--- src/rtl/spi_master_multi_if.sv ---
// spi_master_multi_if: host-side request/response bundle for spi_master_multi.
// Host drives start/tx_data/cs_sel/cpol/cpha/div/hold_csn (plus lsb_first when
// SPI_MASTER_LSB_FIRST_EN is defined); the SPI master returns rx_data/done/busy.
// Modports: master = host FSM side, slave = SPI master block side.
interface spi_master_multi_if #(
  parameter int DATA_W = 8,
  parameter int NUM_CS = 2,
  parameter int DIV_W  = 8
);
  localparam int CSW = NUM_CS > 1 ? $clog2(NUM_CS) : 1;
  logic              start;
  logic [DATA_W-1:0] tx_data;
  logic [CSW-1:0]    cs_sel;
  logic              cpol;
  logic              cpha;
  logic [DIV_W-1:0]  div;
  logic              hold_csn;
  logic [DATA_W-1:0] rx_data;
  logic              done;
  logic              busy;
`ifdef SPI_MASTER_LSB_FIRST_EN
  logic              lsb_first;
  modport master (output start, tx_data, cs_sel, cpol, cpha, div, hold_csn, lsb_first,
                  input rx_data, done, busy);
  modport slave  (input start, tx_data, cs_sel, cpol, cpha, div, hold_csn, lsb_first,
                  output rx_data, done, busy);
`else
  modport master (output start, tx_data, cs_sel, cpol, cpha, div, hold_csn,
                  input rx_data, done, busy);
  modport slave  (input start, tx_data, cs_sel, cpol, cpha, div, hold_csn,
                  output rx_data, done, busy);
`endif
endinterface

--- src/rtl/spi_master_multi.sv ---
// spi_master_multi: SPI master, DATA_W-bit words, all four CPOL/CPHA modes,
// runtime half-period divider, NUM_CS active-low chip selects, CSN hold for bursts.
// Ports: clk, rstn (async active-low), bus (spi_master_multi_if.slave host bundle),
// sclk/mosi/miso (SPI pins), csn[NUM_CS] (chip selects).
// Optional: define SPI_MASTER_LSB_FIRST_EN to add bus.lsb_first (LSB-first words).
module spi_master_multi #(
  parameter int DATA_W = 8,
  parameter int NUM_CS = 2,
  parameter int DIV_W  = 8
) (
  input  logic                clk,
  input  logic                rstn,
  spi_master_multi_if.slave   bus,
  output logic                sclk,
  output logic                mosi,
  input  logic                miso,
  output logic [NUM_CS-1:0]   csn
);
  localparam int EW = $clog2(2 * DATA_W);
  localparam logic [1:0] IDLE = 2'd0, LEAD = 2'd1, XFER = 2'd2, TRAIL = 2'd3;
  logic [1:0]        state;
  logic [DATA_W-1:0] tx_q, rx_q, rx_data, tx_in, rx_out;
  logic [DIV_W-1:0]  h_q, tmr;
  logic [EW-1:0]     edge_cnt;
  logic [NUM_CS-1:0] csn_sel;
  logic              cpol_q, cpha_q, done, accept, tick, lead_edge, last_edge, drive, sample;
`ifdef SPI_MASTER_LSB_FIRST_EN
  logic lsb_q;
  function automatic logic [DATA_W-1:0] rev(input logic [DATA_W-1:0] v);
    logic [DATA_W-1:0] r;
    for (int i = 0; i < DATA_W; i++) r[i] = v[DATA_W-1-i];
    return r;
  endfunction
  // LSB-first reuses the MSB-first datapath on bit-reversed words
  assign tx_in  = bus.lsb_first ? rev(bus.tx_data) : bus.tx_data;
  assign rx_out = lsb_q ? rev(rx_q) : rx_q;
  always_ff @(posedge clk or negedge rstn)
    if (!rstn) lsb_q <= 1'b0;
    else if (accept) lsb_q <= bus.lsb_first;
`else
  assign tx_in  = bus.tx_data;
  assign rx_out = rx_q;
`endif
  // done cycle still counts as busy, so the next start lands one cycle later
  assign accept    = state == IDLE && !done && bus.start;
  assign tick      = state != IDLE && tmr == h_q - DIV_W'(1);
  assign lead_edge = !edge_cnt[0];
  assign last_edge = edge_cnt == EW'(2 * DATA_W - 1);
  assign drive     = state == XFER && tick && (cpha_q ? lead_edge : !lead_edge && !last_edge);
  assign sample    = state == XFER && tick && (cpha_q ? !lead_edge : lead_edge);
  assign bus.busy    = state != IDLE || done;
  assign bus.done    = done;
  assign bus.rx_data = rx_data;
  // out-of-range cs_sel decodes to no device selected
  always_comb
    for (int i = 0; i < NUM_CS; i++) csn_sel[i] = int'(bus.cs_sel) != i;
  always_ff @(posedge clk or negedge rstn)
    if (!rstn) begin
      state    <= IDLE;
      tmr      <= '0;
      edge_cnt <= '0;
      h_q      <= DIV_W'(2);
      tx_q     <= '0;
      rx_q     <= '0;
      rx_data  <= '0;
      cpol_q   <= 1'b0;
      cpha_q   <= 1'b0;
      sclk     <= 1'b0;
      mosi     <= 1'b0;
      csn      <= '1;
      done     <= 1'b0;
    end else begin
      done <= state == TRAIL && tick;
      tmr  <= state == IDLE || tick ? '0 : tmr + DIV_W'(1);
      if (drive) begin
        mosi <= tx_q[DATA_W-1];
        tx_q <= tx_q << 1;
      end
      if (sample) rx_q <= {rx_q[DATA_W-2:0], miso};
      case (state)
        IDLE:
          if (accept) begin
            cpol_q <= bus.cpol;
            cpha_q <= bus.cpha;
            h_q    <= bus.div < DIV_W'(2) ? DIV_W'(2) : bus.div;
            sclk   <= bus.cpol;
            // cpha=0 needs the MSB on the wire before the first (sampling) edge
            mosi   <= bus.cpha ? 1'b0 : tx_in[DATA_W-1];
            tx_q   <= bus.cpha ? tx_in : tx_in << 1;
            csn    <= csn_sel;
            state  <= LEAD;
          end else begin
            sclk <= cpol_q;
            if (!bus.hold_csn) csn <= '1;
          end
        LEAD:
          if (tick) begin
            edge_cnt <= '0;
            state    <= XFER;
          end
        XFER:
          if (tick) begin
            sclk     <= !sclk;
            edge_cnt <= edge_cnt + EW'(1);
            if (last_edge) state <= TRAIL;
          end
        TRAIL:
          if (tick) begin
            rx_data <= rx_out;
            mosi    <= 1'b0;
            if (!bus.hold_csn) csn <= '1;
            state   <= IDLE;
          end
        default: state <= IDLE;
      endcase
    end
endmodule

--- src/flat_wrapper.sv ---
// flat-port wrapper written by rule: the top's interface ports become plain ports
module spi_master_multi_flat 
#(
  parameter int DATA_W = 8,
  parameter int NUM_CS = 2,
  parameter int DIV_W  = 8
)
  (clk, rstn, sclk, mosi, miso, csn, bus_start, bus_tx_data, bus_cs_sel, bus_cpol, bus_cpha, bus_div, bus_hold_csn, bus_rx_data, bus_done, bus_busy);
  spi_master_multi_if #(.DATA_W(DATA_W), .NUM_CS(NUM_CS), .DIV_W(DIV_W)) bus_i ();
  input  logic clk;
  input  logic rstn;
  output logic sclk;
  output logic mosi;
  input  logic miso;
  output logic [NUM_CS-1:0] csn;
  input wire logic [$bits(bus_i.start)-1:0] bus_start;
  input wire logic [$bits(bus_i.tx_data)-1:0] bus_tx_data;
  input wire logic [$bits(bus_i.cs_sel)-1:0] bus_cs_sel;
  input wire logic [$bits(bus_i.cpol)-1:0] bus_cpol;
  input wire logic [$bits(bus_i.cpha)-1:0] bus_cpha;
  input wire logic [$bits(bus_i.div)-1:0] bus_div;
  input wire logic [$bits(bus_i.hold_csn)-1:0] bus_hold_csn;
  output wire logic [$bits(bus_i.rx_data)-1:0] bus_rx_data;
  output wire logic [$bits(bus_i.done)-1:0] bus_done;
  output wire logic [$bits(bus_i.busy)-1:0] bus_busy;
  assign bus_i.start = bus_start;
  assign bus_i.tx_data = bus_tx_data;
  assign bus_i.cs_sel = bus_cs_sel;
  assign bus_i.cpol = bus_cpol;
  assign bus_i.cpha = bus_cpha;
  assign bus_i.div = bus_div;
  assign bus_i.hold_csn = bus_hold_csn;
  assign bus_rx_data = bus_i.rx_data;
  assign bus_done = bus_i.done;
  assign bus_busy = bus_i.busy;
  spi_master_multi #(.DATA_W(DATA_W), .NUM_CS(NUM_CS), .DIV_W(DIV_W)) u_core (.clk(clk), .rstn(rstn), .bus(bus_i), .sclk(sclk), .mosi(mosi), .miso(miso), .csn(csn));
endmodule
--- config.mk ---
export PLATFORM = ihp-sg13g2
export DESIGN_NAME = spi_master_multi_flat
export DESIGN_NICKNAME = d
export VERILOG_FILES = /design/src/rtl/spi_master_multi_if.sv /design/src/rtl/spi_master_multi.sv /design/src/flat_wrapper.sv
export SDC_FILE = /design/constraint.sdc
export NUM_CORES = 1
export LEC_CHECK = 0
export BUFFER_PORTS_ARGS = -buffer_cell sg13g2_buf_2
export CORE_UTILIZATION = 59
export DETAILED_ROUTE_END_ITERATION = 10
export GPL_TIMING_DRIVEN = 0
export PLACE_DENSITY_LB_ADDON = 0.1
export RECOVER_POWER = 50
export REMOVE_ABC_BUFFERS = 1
export SYNTH_ARGS = -nofsm -noshare
export SYNTH_HDL_FRONTEND = slang
export SYNTH_SLANG_ARGS = --single-unit
--- constraint.sdc ---
create_clock -name clk -period 2.87 [get_ports clk]
set_input_delay 0.574 -clock clk [delete_from_list [all_inputs] [get_ports clk]]
set_output_delay 0.574 -clock clk [all_outputs]
set_load 0.01 [all_outputs]
==> results of run 1 <==
synth_stat cells:
master,n
sg13g2_a22oi_1,9
sg13g2_a21oi_1,12
sg13g2_and3_1,4
sg13g2_dfrbpq_1,53
sg13g2_nor3_1,6
sg13g2_a221oi_1,1
sg13g2_nand3b_1,2
sg13g2_nor2_1,18
sg13g2_nand4_1,5
sg13g2_nand3_1,15
sg13g2_xnor2_1,7
sg13g2_buf_1,7
sg13g2_xor2_1,5
sg13g2_mux2_1,34
sg13g2_nor2b_2,1
sg13g2_nor3_2,1
sg13g2_buf_4,1
sg13g2_nor4_1,2
sg13g2_nor2b_1,6
sg13g2_and4_1,1
sg13g2_o21ai_1,16
sg13g2_a21o_1,1
sg13g2_inv_1,10
sg13g2_buf_2,2
sg13g2_nand2b_1,16
sg13g2_buf_8,1
sg13g2_and2_1,5
sg13g2_nand2_1,15
area by class of cell:
type | instances | area share, %
clock inverters | 3 | 0.307
inverters | 10 | 1.02
clock buffers | 9 | 2.46
multi-input cells | 182 | 38.4
repair buffers | 58 | 8.91
flip-flops and latches | 53 | 48.9
logic make-up (layout without fill, tap and decap cells):
logic type | after synthesis | count (layout) | synth area share (%)
and+or+nand+nor | 97 | 97 | 18.1
AOI/OAI and AO/OA | 39 | 39 | 7.90
xor gates and xnor gates | 12 | 12 | 3.63
buffers and inverters | 21 | 80 | 3.37
DFF | 53 | 53 | 54.1
muxes | 34 | 34 | 12.9
through the flow:
step	util (%)	total power [uW]	instance area, um^2	std cells
after floorplan	-	1650	4690	245
after global placement	64.4	1770	5030	282
after detailed placement	66.4	1810	5180	303
after CTS	68.3	2080	5330	315
after global routing	68.1	2180	5310	315
final	68.1	2070	5310	315
worst max-delay path, delay by kind of cell, from the launching register on:
kind	cells	cell delay, ns
AND/OR/NAND/NOR	4	1.02
AO/OA/AOI/OAI	1	0.27
multiplexers	1	0.24
flip-flops	1	0.22
XOR/XNOR	1	0.07
power by group through the flow:
stage / clock network (uW) / logic, uW / registers [uW]
floorplan: 0 / 318 / 1340
global placement: 0 / 414 / 1360
detailed placement: 0 / 465 / 1350
CTS: 281 / 469 / 1330
global route: 308 / 524 / 1350
finish: 276 / 466 / 1330
state kept, by name, indices dropped and copies added (netlist names):
| name | flops |
|---|---|
| u_core.csn | 2 |
| u_core.sclk | 1 |
| u_core.bus.done | 1 |
| u_core.state | 2 |
| u_core.tmr | 8 |
| u_core.edge_cnt | 4 |
| u_core.h_q | 8 |
| u_core.mosi | 1 |
| u_core.cpol_q | 1 |
| u_core.cpha_q | 1 |
| u_core.bus.rx_data | 8 |
| u_core.tx_q | 8 |
| u_core.rx_out | 8 |
final timing paths:
path	startpoint	end	cells past startpoint
setup / recovery	u_core.h_q[1]	u_core.rx_out[7]	7
hold / removal	u_core.tx_q[7]	u_core.tx_q[7]	2
setup reg to reg	u_core.h_q[1]	u_core.rx_out[7]	7
hold reg to reg	u_core.tx_q[7]	u_core.tx_q[7]	2
max in group asynchronous	rstn	u_core.bus.rx_data[3]	3
min in group asynchronous	rstn	u_core.tmr[2]	2
routing by layer:
layer	global-route usage, %	vias to the layer above
Metal5	0	-
Metal4	0	0
Metal3	10.4	23
Metal2	20.1	893
Metal1	-	1055
placed cells by master, fill, tap and decap left out, types with 7 or more instances in the layout:
master,netlist,final
sg13g2_buf_2,2,29
sg13g2_o21ai_1,16,16
sg13g2_xnor2_1,7,7
sg13g2_buf_4,1,9
sg13g2_a22oi_1,9,9
sg13g2_nand3_1,15,15
sg13g2_nand2_1,15,15
sg13g2_nor2_1,18,18
sg13g2_nand2b_1,16,16
sg13g2_dfrbpq_1,53,53
sg13g2_a21oi_1,12,12
sg13g2_inv_1,10,13
sg13g2_buf_1,7,29
sg13g2_mux2_1,34,34
==> summary by stage, run 1 <==
Outcome
The run finished with clean final reports.

Pwr
Combinational cells account for 22.5% of the total power. In this run, flip-flops and latches consume 64.2% of the power. The worst vdd rail ir drop is 4700 uV. The clock network fraction of design power is 13.3%.

The analysis attributes to net switching a power of 484 uW. For this design the static power due to leakage is 0.185 uW. The power density over the cells is 390 nW/um^2. The internal power consumption is 1590 uW. The switching power share of the total is 23.4%.

Worst setup path
Traced cell by cell, the critical path runs through nor2b_2 > and2_1 > xnor2_1 > o21ai_1 > and2_1 > nand4_1 > mux2_1. In this run the worst path has a maximum fanout of 8. The most common cell type on the critical path is sg13g2_and2_1. Data on the critical path is required at its endpoint by 2.98 ns.

The worst setup path is launched from a flip-flop. The worst setup path category is flip-flop to flip-flop. The cell at the slowest stage of the critical path is sg13g2_nand4_1. The peak per-stage delay on the critical path is 0.53 ns. The data arrival time of the worst path is 2.05 ns. The setup check on the worst reg-to-reg path leaves a slack of 0.93 ns.

The kind of end point of the critical path is a flip-flop.

Logic synthesis
Of the post-synthesis cell area, the dominant cell type holds 54.1%. Each instance of the synthesized netlist takes up on average 18.7 um^2. For this run, the number of Yosys warnings is 1. Ranked by total cell area, the synthesized netlist is headed by sg13g2_dfrbpq_1, sg13g2_mux2_1, sg13g2_nand2b_1. The largest total area in the synthesized netlist belongs to sg13g2_dfrbpq_1. Sequential cells were found to cover 54.1% of the synthesized design area. The register bit total from synthesis is 53.

The synthesized netlist occupies a cell area of 4800 um^2. After synthesis, the netlist uses 28 different library cells. The number of standard cells after synthesis is 256.

Finish
Of the cells placed in the final design, the portion with a size suffix greater than 1 is 12.7%. Relative to the synthesized area, the layout overhead comes to 10.7%. The area used by sequential logic in the layout is 2600 um^2. 0 antenna diodes ended up in the layout.

The final layout contains 338 nets. The footprint of the multi-input gates is 2040 um^2. The number of fill cells in the layout is 379.

STA
The number of endpoints with negative hold slack in the final report is 0. The final-report max-slew violation count is 0. The number of setup violations in the final report is 0. The relative slew slack is 75.5%. The worst path uses 67.6% of the clock period.

The number of max-fanout violations in the final report is 0. For this run, the top clock speed supported by timing is 516 MHz. Setup repair after global routing left no endpoint under its margin. The sum of negative setup slack is 0 ns. For the finished layout, the period the worst path requires is 1.94 ns. At the pin with the least slew margin, the transition time is 0.613 ns.

The final-layout worst hold slack is 0.313 ns. Between clock sinks in the finished design, the worst skew comes to 0.00277 ns. Across all setup checks in the final design, the least slack found is 0.931 ns.

Placement
The number of I/O port buffers is 37. Timing analysis after detailed placement gives a worst setup slack of 0.957 ns. The final estimated routing congestion in global placement is 0.477. The HPWL after detailed placement is 6090 um.

Detailed routing
The first TritonRoute pass finished after 4 iterations. The sum of routed wire length over all layers is 7900 um. The first routing iteration left 114 violations. The final antenna-violating net count is 0.

Dividing the detail-routed wire length by the instance count gives 25.1 um. The DRC violations left is 0. Wire segments on Metal3 add up to 3230 um in the final route. The routed wire length on Metal4 is 110 um. The count of vias placed by the detailed router is 1971.

Dividing the detail-routed via count by the number of cells gives 6.26. The detailed router put a total of 4560 um of wire on Metal2. The uppermost layer routed is Metal4.

CTS
In this run, CTS created clock tree buffers numbering 9. No sink is reached through more buffers than the 2 on the longest clock path. The clock transition at the registers of the reported paths is 0.05 ns.

The buffer cell driving the clock tree root is sg13g2_buf_4. The number of setup buffers added after CTS is 0. TritonCTS built the clock tree. Hold repair after CTS inserted 0 buffers.

The clock sink count is 53. The number of resized instances in the post-cts repair step is 0. The clock reaches the later pin of the worst-skew pair after 0.23 ns. The H-tree depth is 3.

Die
The horizontal die dimension is 125 um. The total area inside the core boundary comes to 7800 um^2. For this configuration, the core starts out at a cell density of 61.5%. The die covers 15700 um^2. The well-tap cell count is 0. 38 I/O pins were placed. The floorplan row count is 23. The y dimension of the die is 125 um.

Global routing
The first global-routing pass estimated 12800 um of wire. The number of global-route vias before repair came to 2063. After global routing the overflow that remains totals 0. The overall fraction of global-route tracks in use is 7.31%. The maximum number of pins on one net before global-route repair is 9.

The initial antenna violation count was 0.

Run
The reported max-cap violation count is 0.

Worst hold path
The worst hold path belongs to the class flip-flop to flip-flop.
Note: power is estimated with default switching activity, not from simulation.
==> inputs of run 2 (changes only) <==
- ABC_AREA: default -> 1
- CORE_UTILIZATION: 59 -> 51
- clock period: 2.87 -> 1.65 ns (I/O delays scaled with it)
==> run 2 against run 1 <==
Synthesized area is 1.2% lower. Cell area increased by 1.8%. Routed wire length decreased by 0.44%. Clock power is 73% higher. Critical path depth increased by 8. Combinational power barely moved. Power up 47%. Non-clock buffer count grew 14.
==> summary by stage, run 2 <==
Outcome
The run finished with clean final reports.

CTS
The number of buffers added by the clock tree synthesis step is 9. The clock sink count is 53. No sink is reached through more buffers than the 2 on the longest clock path. Clock tree synthesis selected as its root buffer the cell sg13g2_buf_4. TritonCTS built the clock tree.

The later-pin clock latency in the skew report is 0.23 ns. The H-tree depth is 3. The number of hold buffers added after CTS was 0. Clock-pin slew was measured on the worst setup and hold paths at 0.05 ns.

Finish
Measured on the finished design, the core utilization comes to 59.6%. The library cell used most frequently in the layout, excluding fill and tap cells, is sg13g2_nand2_1. In the final design database the tool counted 405 nets. Counting the fill cells in the layout gives 512. The repair_antennas step left the layout with diodes totalling 0. In the layout the commonest cells are sg13g2_nand2_1, sg13g2_dfrbpq_1, sg13g2_buf_1, sg13g2_inv_1, sg13g2_nand3_1. The ratio of cells with drive above 1 in the final layout is 15.7%. The growth of design area from synthesis to finish is 14.0%.

Logic synthesis
In this run the biggest area consumer among cell types represents 54.8% of the synthesized area. The post-synthesis instance area is 4740 um^2. The part of the Yosys area used for sequential elements is 54.8%. In the synthesized netlist, the cells that appear most often are sg13g2_nand2_1, sg13g2_dfrbpq_1, sg13g2_inv_1. The post-synthesis area per instance is 15.4 um^2. The dominant cell by count in the synthesized netlist is sg13g2_nand2_1. The combinational family with the most area after synthesis is simple AND/OR/NAND/NOR gates.

In the synthesized netlist, mux cells make up 1.15% of the area. Of the total synthesized cell area, the portion taken by XOR and XNOR cells is 1.53%. Counting distinct cell types in the post-synthesis netlist gives 28. The main flop type after synthesis is sg13g2_dfrbpq_1. The cell count after synthesis came out at 307. The post-synthesis share of cell area spent on and, or, nand and nor gates is 26.1%. The post-synthesis cell type with the largest combined area is sg13g2_dfrbpq_1.

The fraction of the mapped netlist area in compound gates is 9.14%. After synthesis, the cell types taking the most area are sg13g2_dfrbpq_1, sg13g2_nand2_1, sg13g2_nand3_1. For this run, the number of Yosys warnings is 1. After synthesis the netlist holds a flip-flop and latch count of 53.

Pwr
The internal power consumption is 2410 uW. Of the total power, the share spent switching nets is 20.6%. The worst vdd rail ir drop is 5030 uV.

Of the total power, combinational logic draws 15.4%. The leakage power is 0.250 uW. Registers are responsible for 68.9% of the overall power. Dividing total power by cell area gives a power density of 562 nW/um^2. In this run the power spent charging and discharging nets is 625 uW.

The clock network accounts for 15.7% of the total power.

Die
The horizontal die dimension is 131 um. 38 I/O pins were placed. The floorplan row count is 25. The placeable core region is 9070 um^2.

The die covers 17300 um^2. The well-tap cell count is 0. The starting density of the core is 52.3%. The die is 131 um tall.

STA
The number of max-fanout violations in the final report is 0. Of the available clock period, the critical path in the final layout requires 93.1%. Hold timing on the final database bottoms out at a slack of 0.269 ns. The post-route clock skew is 0.00408 ns. The worst-margin pin slew is 0.323 ns. The final-report max-slew violation count is 0. The maximum frequency from static timing analysis is 651 MHz. The number of endpoints with negative hold slack in the final report came to 0.

The number of setup violations in the final report is 0. The relative slew slack is 87.1%. The worst path in the final design needs a cycle of 1.54 ns, including I/O delays and setup.

Detailed routing
After detailed routing, the number of vias per cell comes to 5.63. The sum of routed wire length over all layers is 7860 um. Before antenna repair, the detailed router went through 4 iterations. In the routed design, unresolved DRC markers number 0.

Dividing the detail-routed wire length by the instance count gives 20.6 um. The first routing iteration left 98 violations. The count of vias placed by the detailed router is 2151. The final antenna-violating net count is 0.

Worst setup path
The largest fanout on the critical path is 8. The slowest stage of the critical path belongs to the cell sg13g2_dfrbpq_2. The worst setup path category is flip-flop to flip-flop.

For the worst setup path, the data arrival time is 1.63 ns. The worst setup path is captured at a flip-flop. The element type at the critical path start is a flip-flop. On the worst path, the slowest cell contributes a delay of 0.22 ns.

The required time reported for the critical path endpoint is 1.75 ns. Traced cell by cell, the critical path runs through inv_4 > nor2_2 > nand3_1 > buf_4 > nor2_2 > nand2b_2 > nand3_1 > nand2_2 > nor2_2 > nand2_2 > inv_4 > buf_8 > nand3_1 > buf_2 > o21ai_1.

Global routing
Global routing finished with a remaining overflow of 0. The first global-routing pass estimated 12700 um of wire. Global routing consumed, over all layers together, 6.43% of the routing resources.

The initial antenna violation count is 0. Entering global routing, the biggest net connects 9 pins. The number of global-route vias before repair came to 2217.

Worst hold path
The path class of the tightest hold or removal check is input port to flip-flop.

Placement
In this run the tool buffered the top-level ports with 37 buffer cells. The final estimated routing congestion in global placement is 0.461. The HPWL after detailed placement is 6130 um.

Run
The tool flagged a number of max-cap violations equal to 0.
## run 2: changes by cell type after synthesis, moves of 9 or more
cell             previous run  this run
sg13g2_mux2_1              34         3
sg13g2_o21ai_1             16        26
sg13g2_nand2b_1            16         2
sg13g2_nand3_1             15        33
sg13g2_inv_1               10        36
sg13g2_nand2_1             15        62
sg13g2_nor2_1              18        27
## run 2: cell families after synthesis
group / after synthesis
AO/OA/AOI/OAI: 46
multiplexers: 3
buffers and inverters: 49
AND/OR/NAND/NOR: 151
XOR/XNOR: 5
flip-flops: 53
## run 2: worst paths after layout
path	startpoint	end	slack [ns]	cells after the start
worst min register to register	u_core.bus.rx_data[3]	u_core.bus.rx_data[3]	0.29	2
max in group asynchronous	rstn	u_core.bus.rx_data[7]	0.61	4
min in group asynchronous	rstn	u_core.tmr[6]	0.45	2
worst max-delay path	u_core.h_q[1]	u_core.rx_out[7]	0.11	15
worst min-delay path	miso	u_core.rx_out[0]	0.27	3
worst max register to register	u_core.h_q[1]	u_core.rx_out[7]	0.11	15
## run 2: power by group through the flow
stage | Sequential, uW | Clock, uW | Combinational, uW
6_report | 2090 | 477 | 469
5_1_grt | 2110 | 536 | 541
4_1_cts | 2090 | 491 | 470
3_5_place_dp | 2110 | 0 | 458
3_3_place_gp | 2110 | 0 | 432
2_1_floorplan | 2090 | 0 | 324
## run 2: timing repair
item	in CTS	in global routing
pin swaps	5	10
setup buffers	6	7
resized for setup	5	11
gates cloned	0	0
hold endpoints to repair	0	0
endpoints found under the setup margin	12	28
## run 2: cell type report
type | count | area, um^2 | share of cell area, %
sequential | 53 | 2600 | 48.1
timing repair buffer | 72 | 610 | 11.3
inverter | 40 | 234 | 4.33
clock inverter | 3 | 16.3 | 0.302
multi-input combinational | 205 | 1820 | 33.6
clock buffer | 9 | 131 | 2.42
## run 2: metal layers
metal   part of all wire (%)  GRT usage, %  routed length (um)  vias up
Metal5                 0.025             0                   2        -
Metal4                   2.1             0                 163        2
Metal3                    42          9.91                3290       36
Metal2                    56          16.6                4410      919
Metal1                     -             -                   -     1194
## run 2: stage by stage
step / cell area, um^2 / TNS [ns] / std cells / power [uW] / setup slack [ns]
global placement: 4960 / -11.85 / 335 / 2540 / -0.681
detailed placement: 5120 / -1.74 / 357 / 2570 / -0.185
CTS: 5330 / 0 / 375 / 3050 / 0.00594
floorplan: 4630 / -0.699 / 298 / 2420 / -0.0827
global route: 5410 / -0.0471 / 382 / 3180 / -0.0178
finish: 5410 / 0 / 382 / 3040 / 0.114
## run 2: critical path, delay by kind of cell (launching register included)
kind	cells	cell delay [ns]
AOI/OAI and AO/OA	1	0.10
DFF	1	0.22
buffers and inverters	5	0.39
and+or+nand+nor	9	0.70
==> inputs of run 3 (changes only) <==
--- a/config.mk
+++ b/config.mk
@@ -14,3 +14,2 @@
 export RECOVER_POWER = 50
-export REMOVE_ABC_BUFFERS = 1
 export SYNTH_ARGS = -nofsm -noshare
==> constraint.sdc (replaced) <==
create_clock -name clk -period 1.65 [get_ports clk]
set_input_delay 0.165 -clock clk [delete_from_list [all_inputs] [get_ports clk]]
set_output_delay 0.165 -clock clk [all_outputs]
set_load 0.01 [all_outputs]
==> run 3 against run 2 <==
Worst setup slack worse by 0.044 ns. Critical path depth up 1. Cell area up 6.9%. Clock power about the same. Routed wire length up 10%. Global-route usage up 0.56 points. Sequential power about the same. Clock skew up 0.0020 ns. Via count up 5.2%. Largest power group unchanged.
==> summary by stage, run 3 (synthesis results as in run 2) <==
CTS
The clock tree from TritonCTS is done. No sink is reached through more buffers than the 2 on the longest clock path. CTS built an H-tree with a depth of 3.

The buffer cell driving the clock tree root is sg13g2_buf_4. The later-pin clock latency in the skew report is 0.23 ns. Clock-pin slew was measured on the worst setup and hold paths at 0.05 ns. Counting every sink on the clock net gives 53. The hold buffer count at cts is 0. The number of buffers added by the clock tree synthesis step is 9.

Placement
The final estimated routing congestion in global placement is 0.480. The placed instance area is 5220 um^2. The number of I/O port buffers is 37. Once detailed placement completed, the half-perimeter wirelength came to 6370 um.

Finish
The summed area of non-filler cells in the final layout is 5780 um^2. Once layout is complete, the utilization of the core stands at 63.7%. The growth of design area from synthesis to finish is 21.9%. The most common library cell in the layout ignoring fill and taps is sg13g2_nand2_1. The top cell types in the final layout, fill and taps aside, are sg13g2_nand2_1, sg13g2_dfrbpq_1, sg13g2_buf_1, sg13g2_inv_1, sg13g2_buf_2. In the final layout, the share of cells above drive strength 1 is 21.6%.

The number of antenna diodes in the final layout is 0. At the end of the flow, the number of nets in the layout was 422.

STA
The final critical-path share of the clock period is 95.8%. At the pin with the least slew margin, the transition time is 0.251 ns. For this run, the top clock speed supported by timing is 633 MHz.

The relative slew slack is 90.0%. The number of max-fanout violations in the final report is 0. The sum of negative setup slack is 0 ns. After layout, the minimum clock period comes to 1.58 ns.

Setup repair after global routing could not meet its margin everywhere. The post-route clock skew is 0.00607 ns. The number of endpoints with negative hold slack in the final report is 0. The number of setup violations in the final report is 0.

The final-report max-slew violation count is 0.

Worst setup path
The worst setup path is captured at a flip-flop. The critical path goes through inv_4 > nor2_2 > nand3_1 > nor2_2 > nand2b_2 > nor2_1 > nor2_2 > nor2_2 > nand2_2 > inv_4 > buf_8 > nand3_1 > buf_4 > buf_16 > buf_2 > o21ai_1. The peak per-stage delay on the critical path is 0.22 ns. Of all nets on the critical path, the largest fanout is 4.

The top cell family by delay on the critical path is simple AND/OR/NAND/NOR gates. The data arrival time of the worst path is 1.68 ns. The worst register-to-register path ends at u_core.rx_out[0]. The worst setup path category is flip-flop to flip-flop. The required time reported for the critical path endpoint is 1.75 ns. The most common cell type on the critical path is sg13g2_nor2_2. The slowest stage of the critical path belongs to the cell sg13g2_dfrbpq_2. The register-to-register setup slack is 0.07 ns. The buffer and inverter count on the worst path is 6.

The worst reg-to-reg path cell count is 16. The worst setup path is launched from a flip-flop. The startpoint identified for the worst register-to-register timing path is u_core.h_q[1].

Die
The y dimension of the die is 131 um. The flow inserted 0 tap cells. The floorplan step defined a die boundary enclosing 17300 um^2. After floorplanning, the core was divided into 25 placement rows. The total area inside the core boundary comes to 9070 um^2. The starting density of the core is 52.3%. The horizontal die dimension is 131 um. The I/O pin count is 38.

Global routing
The number of global-route vias before repair came to 2220. The residual overflow from global routing is 0. The overall fraction of global-route tracks in use is 6.98%. The maximum number of pins on one net before global-route repair is 9. The initial antenna violation count came to 0. The first global-routing pass estimated 13600 um of wire.

Pwr
For this design the ratio of total power to cell area is 532 nW/um^2. The worst-case IR drop observed on VDD is 9150 uV. The post-route total power is 3080 uW. The leakage power is 0.235 uW.

Detailed routing
The per-cell routed wire length is 21.7 um. Once detail routing completed, the nets flagged for antenna violations numbered 0. Wires add up to 8650 um.

The number of detailed-routing iterations run before antenna repair is 4. For this block, wires on Metal2 add up to 4790 um. The routed wire length on Metal4 is 314 um. The first routing iteration left 164 violations. The Metal3 routed wirelength is 3540 um. In the routed design, unresolved DRC markers number 0. Across all layers, the routed design uses 2262 vias.

In the routed layout, each cell is associated on average with a via count of 5.67.

Outcome
The flow ran to the end, and the final reports show no timing, DRC or antenna violations.

Run
The reported max-cap violation count is 0.

Worst hold path
The worst hold-check path type is input port to flip-flop. The worst hold path cell count is 3. The hold path startpoint is bus_div[2].

The path with the worst hold slack has its endpoint at u_core.h_q[2].

Logic synthesis
Synthesis produced a netlist with a net count of 331.
## run 3: cell count changes in the layout (fill, tap and decap cells not counted), moves of 4 or more
cell,previous run,this run
sg13g2_buf_16,0,4
sg13g2_buf_2,27,35
sg13g2_nand2_1,61,55
sg13g2_buf_1,41,45
sg13g2_nand2_2,4,10
## run 3: area by class of cell
type / instances / area [um^2]
Buffer: 9 / 165
Clock buffer: 9 / 131
Inverter: 40 / 238
Multi-Input combinational cell: 205 / 1870
Fill cell: 493 / 3290
Sequential cell: 53 / 2600
Timing Repair Buffer: 80 / 760
Clock inverter: 3 / 16.3
## run 3: report_power, final
part | internal (uW) | switching (uW) | total, uW
clock | 207 | 267 | 474
sequential | 2000 | 98.9 | 2100
combinational | 234 | 272 | 506
## run 3: tightest hold or removal path, stage by stage
cell and delay [ns]:
sg13g2_buf_2 0.06, sg13g2_nand2_1 0.04, sg13g2_o21ai_1 0.04
## run 3: per-layer routing
layer   part of all wire, %  track usage (%)  vias up
Metal5                0.035                0        -
Metal4                  3.6                0        2
Metal3                   41             10.2       50
Metal2                   55             18.8      984
Metal1                    -                -     1226
## run 3: stage by stage
stage          worst slack, ns  hold WS (ns)  cells
2_1_floorplan            0.293         0.262    307
3_3_place_gp            0.0674         0.272    344
3_5_place_dp            -0.284         0.281    364
4_1_cts                0.00258        0.0943    384
5_1_grt                 -0.145        0.0819    399
6_report                0.0696         0.108    399
## run 3: worst max path at each step
| stage | start | endpoint | slack (ns) | cells after the start |
|---|---|---|---|---|
| detailed placement | u_core.h_q[1] | u_core.rx_out[7] | -0.28 | 14 |
| finish | u_core.h_q[1] | u_core.rx_out[0] | 0.07 | 16 |
| global route | u_core.h_q[1] | u_core.rx_out[5] | -0.15 | 16 |
| CTS | u_core.h_q[1] | u_core.rx_out[5] | 0.003 | 17 |
| global placement | u_core.h_q[1] | u_core.rx_out[4] | 0.07 | 14 |
| floorplan | u_core.h_q[1] | u_core.rx_out[1] | 0.29 | 14 |
## run 3: repair_timing
| action | in CTS | in global routing |
|---|---|---|
| gates resized for setup | 11 | 38 |
| endpoints found under the setup margin | 11 | 34 |
| pin swaps | 8 | 16 |
| setup buffers | 8 | 16 |
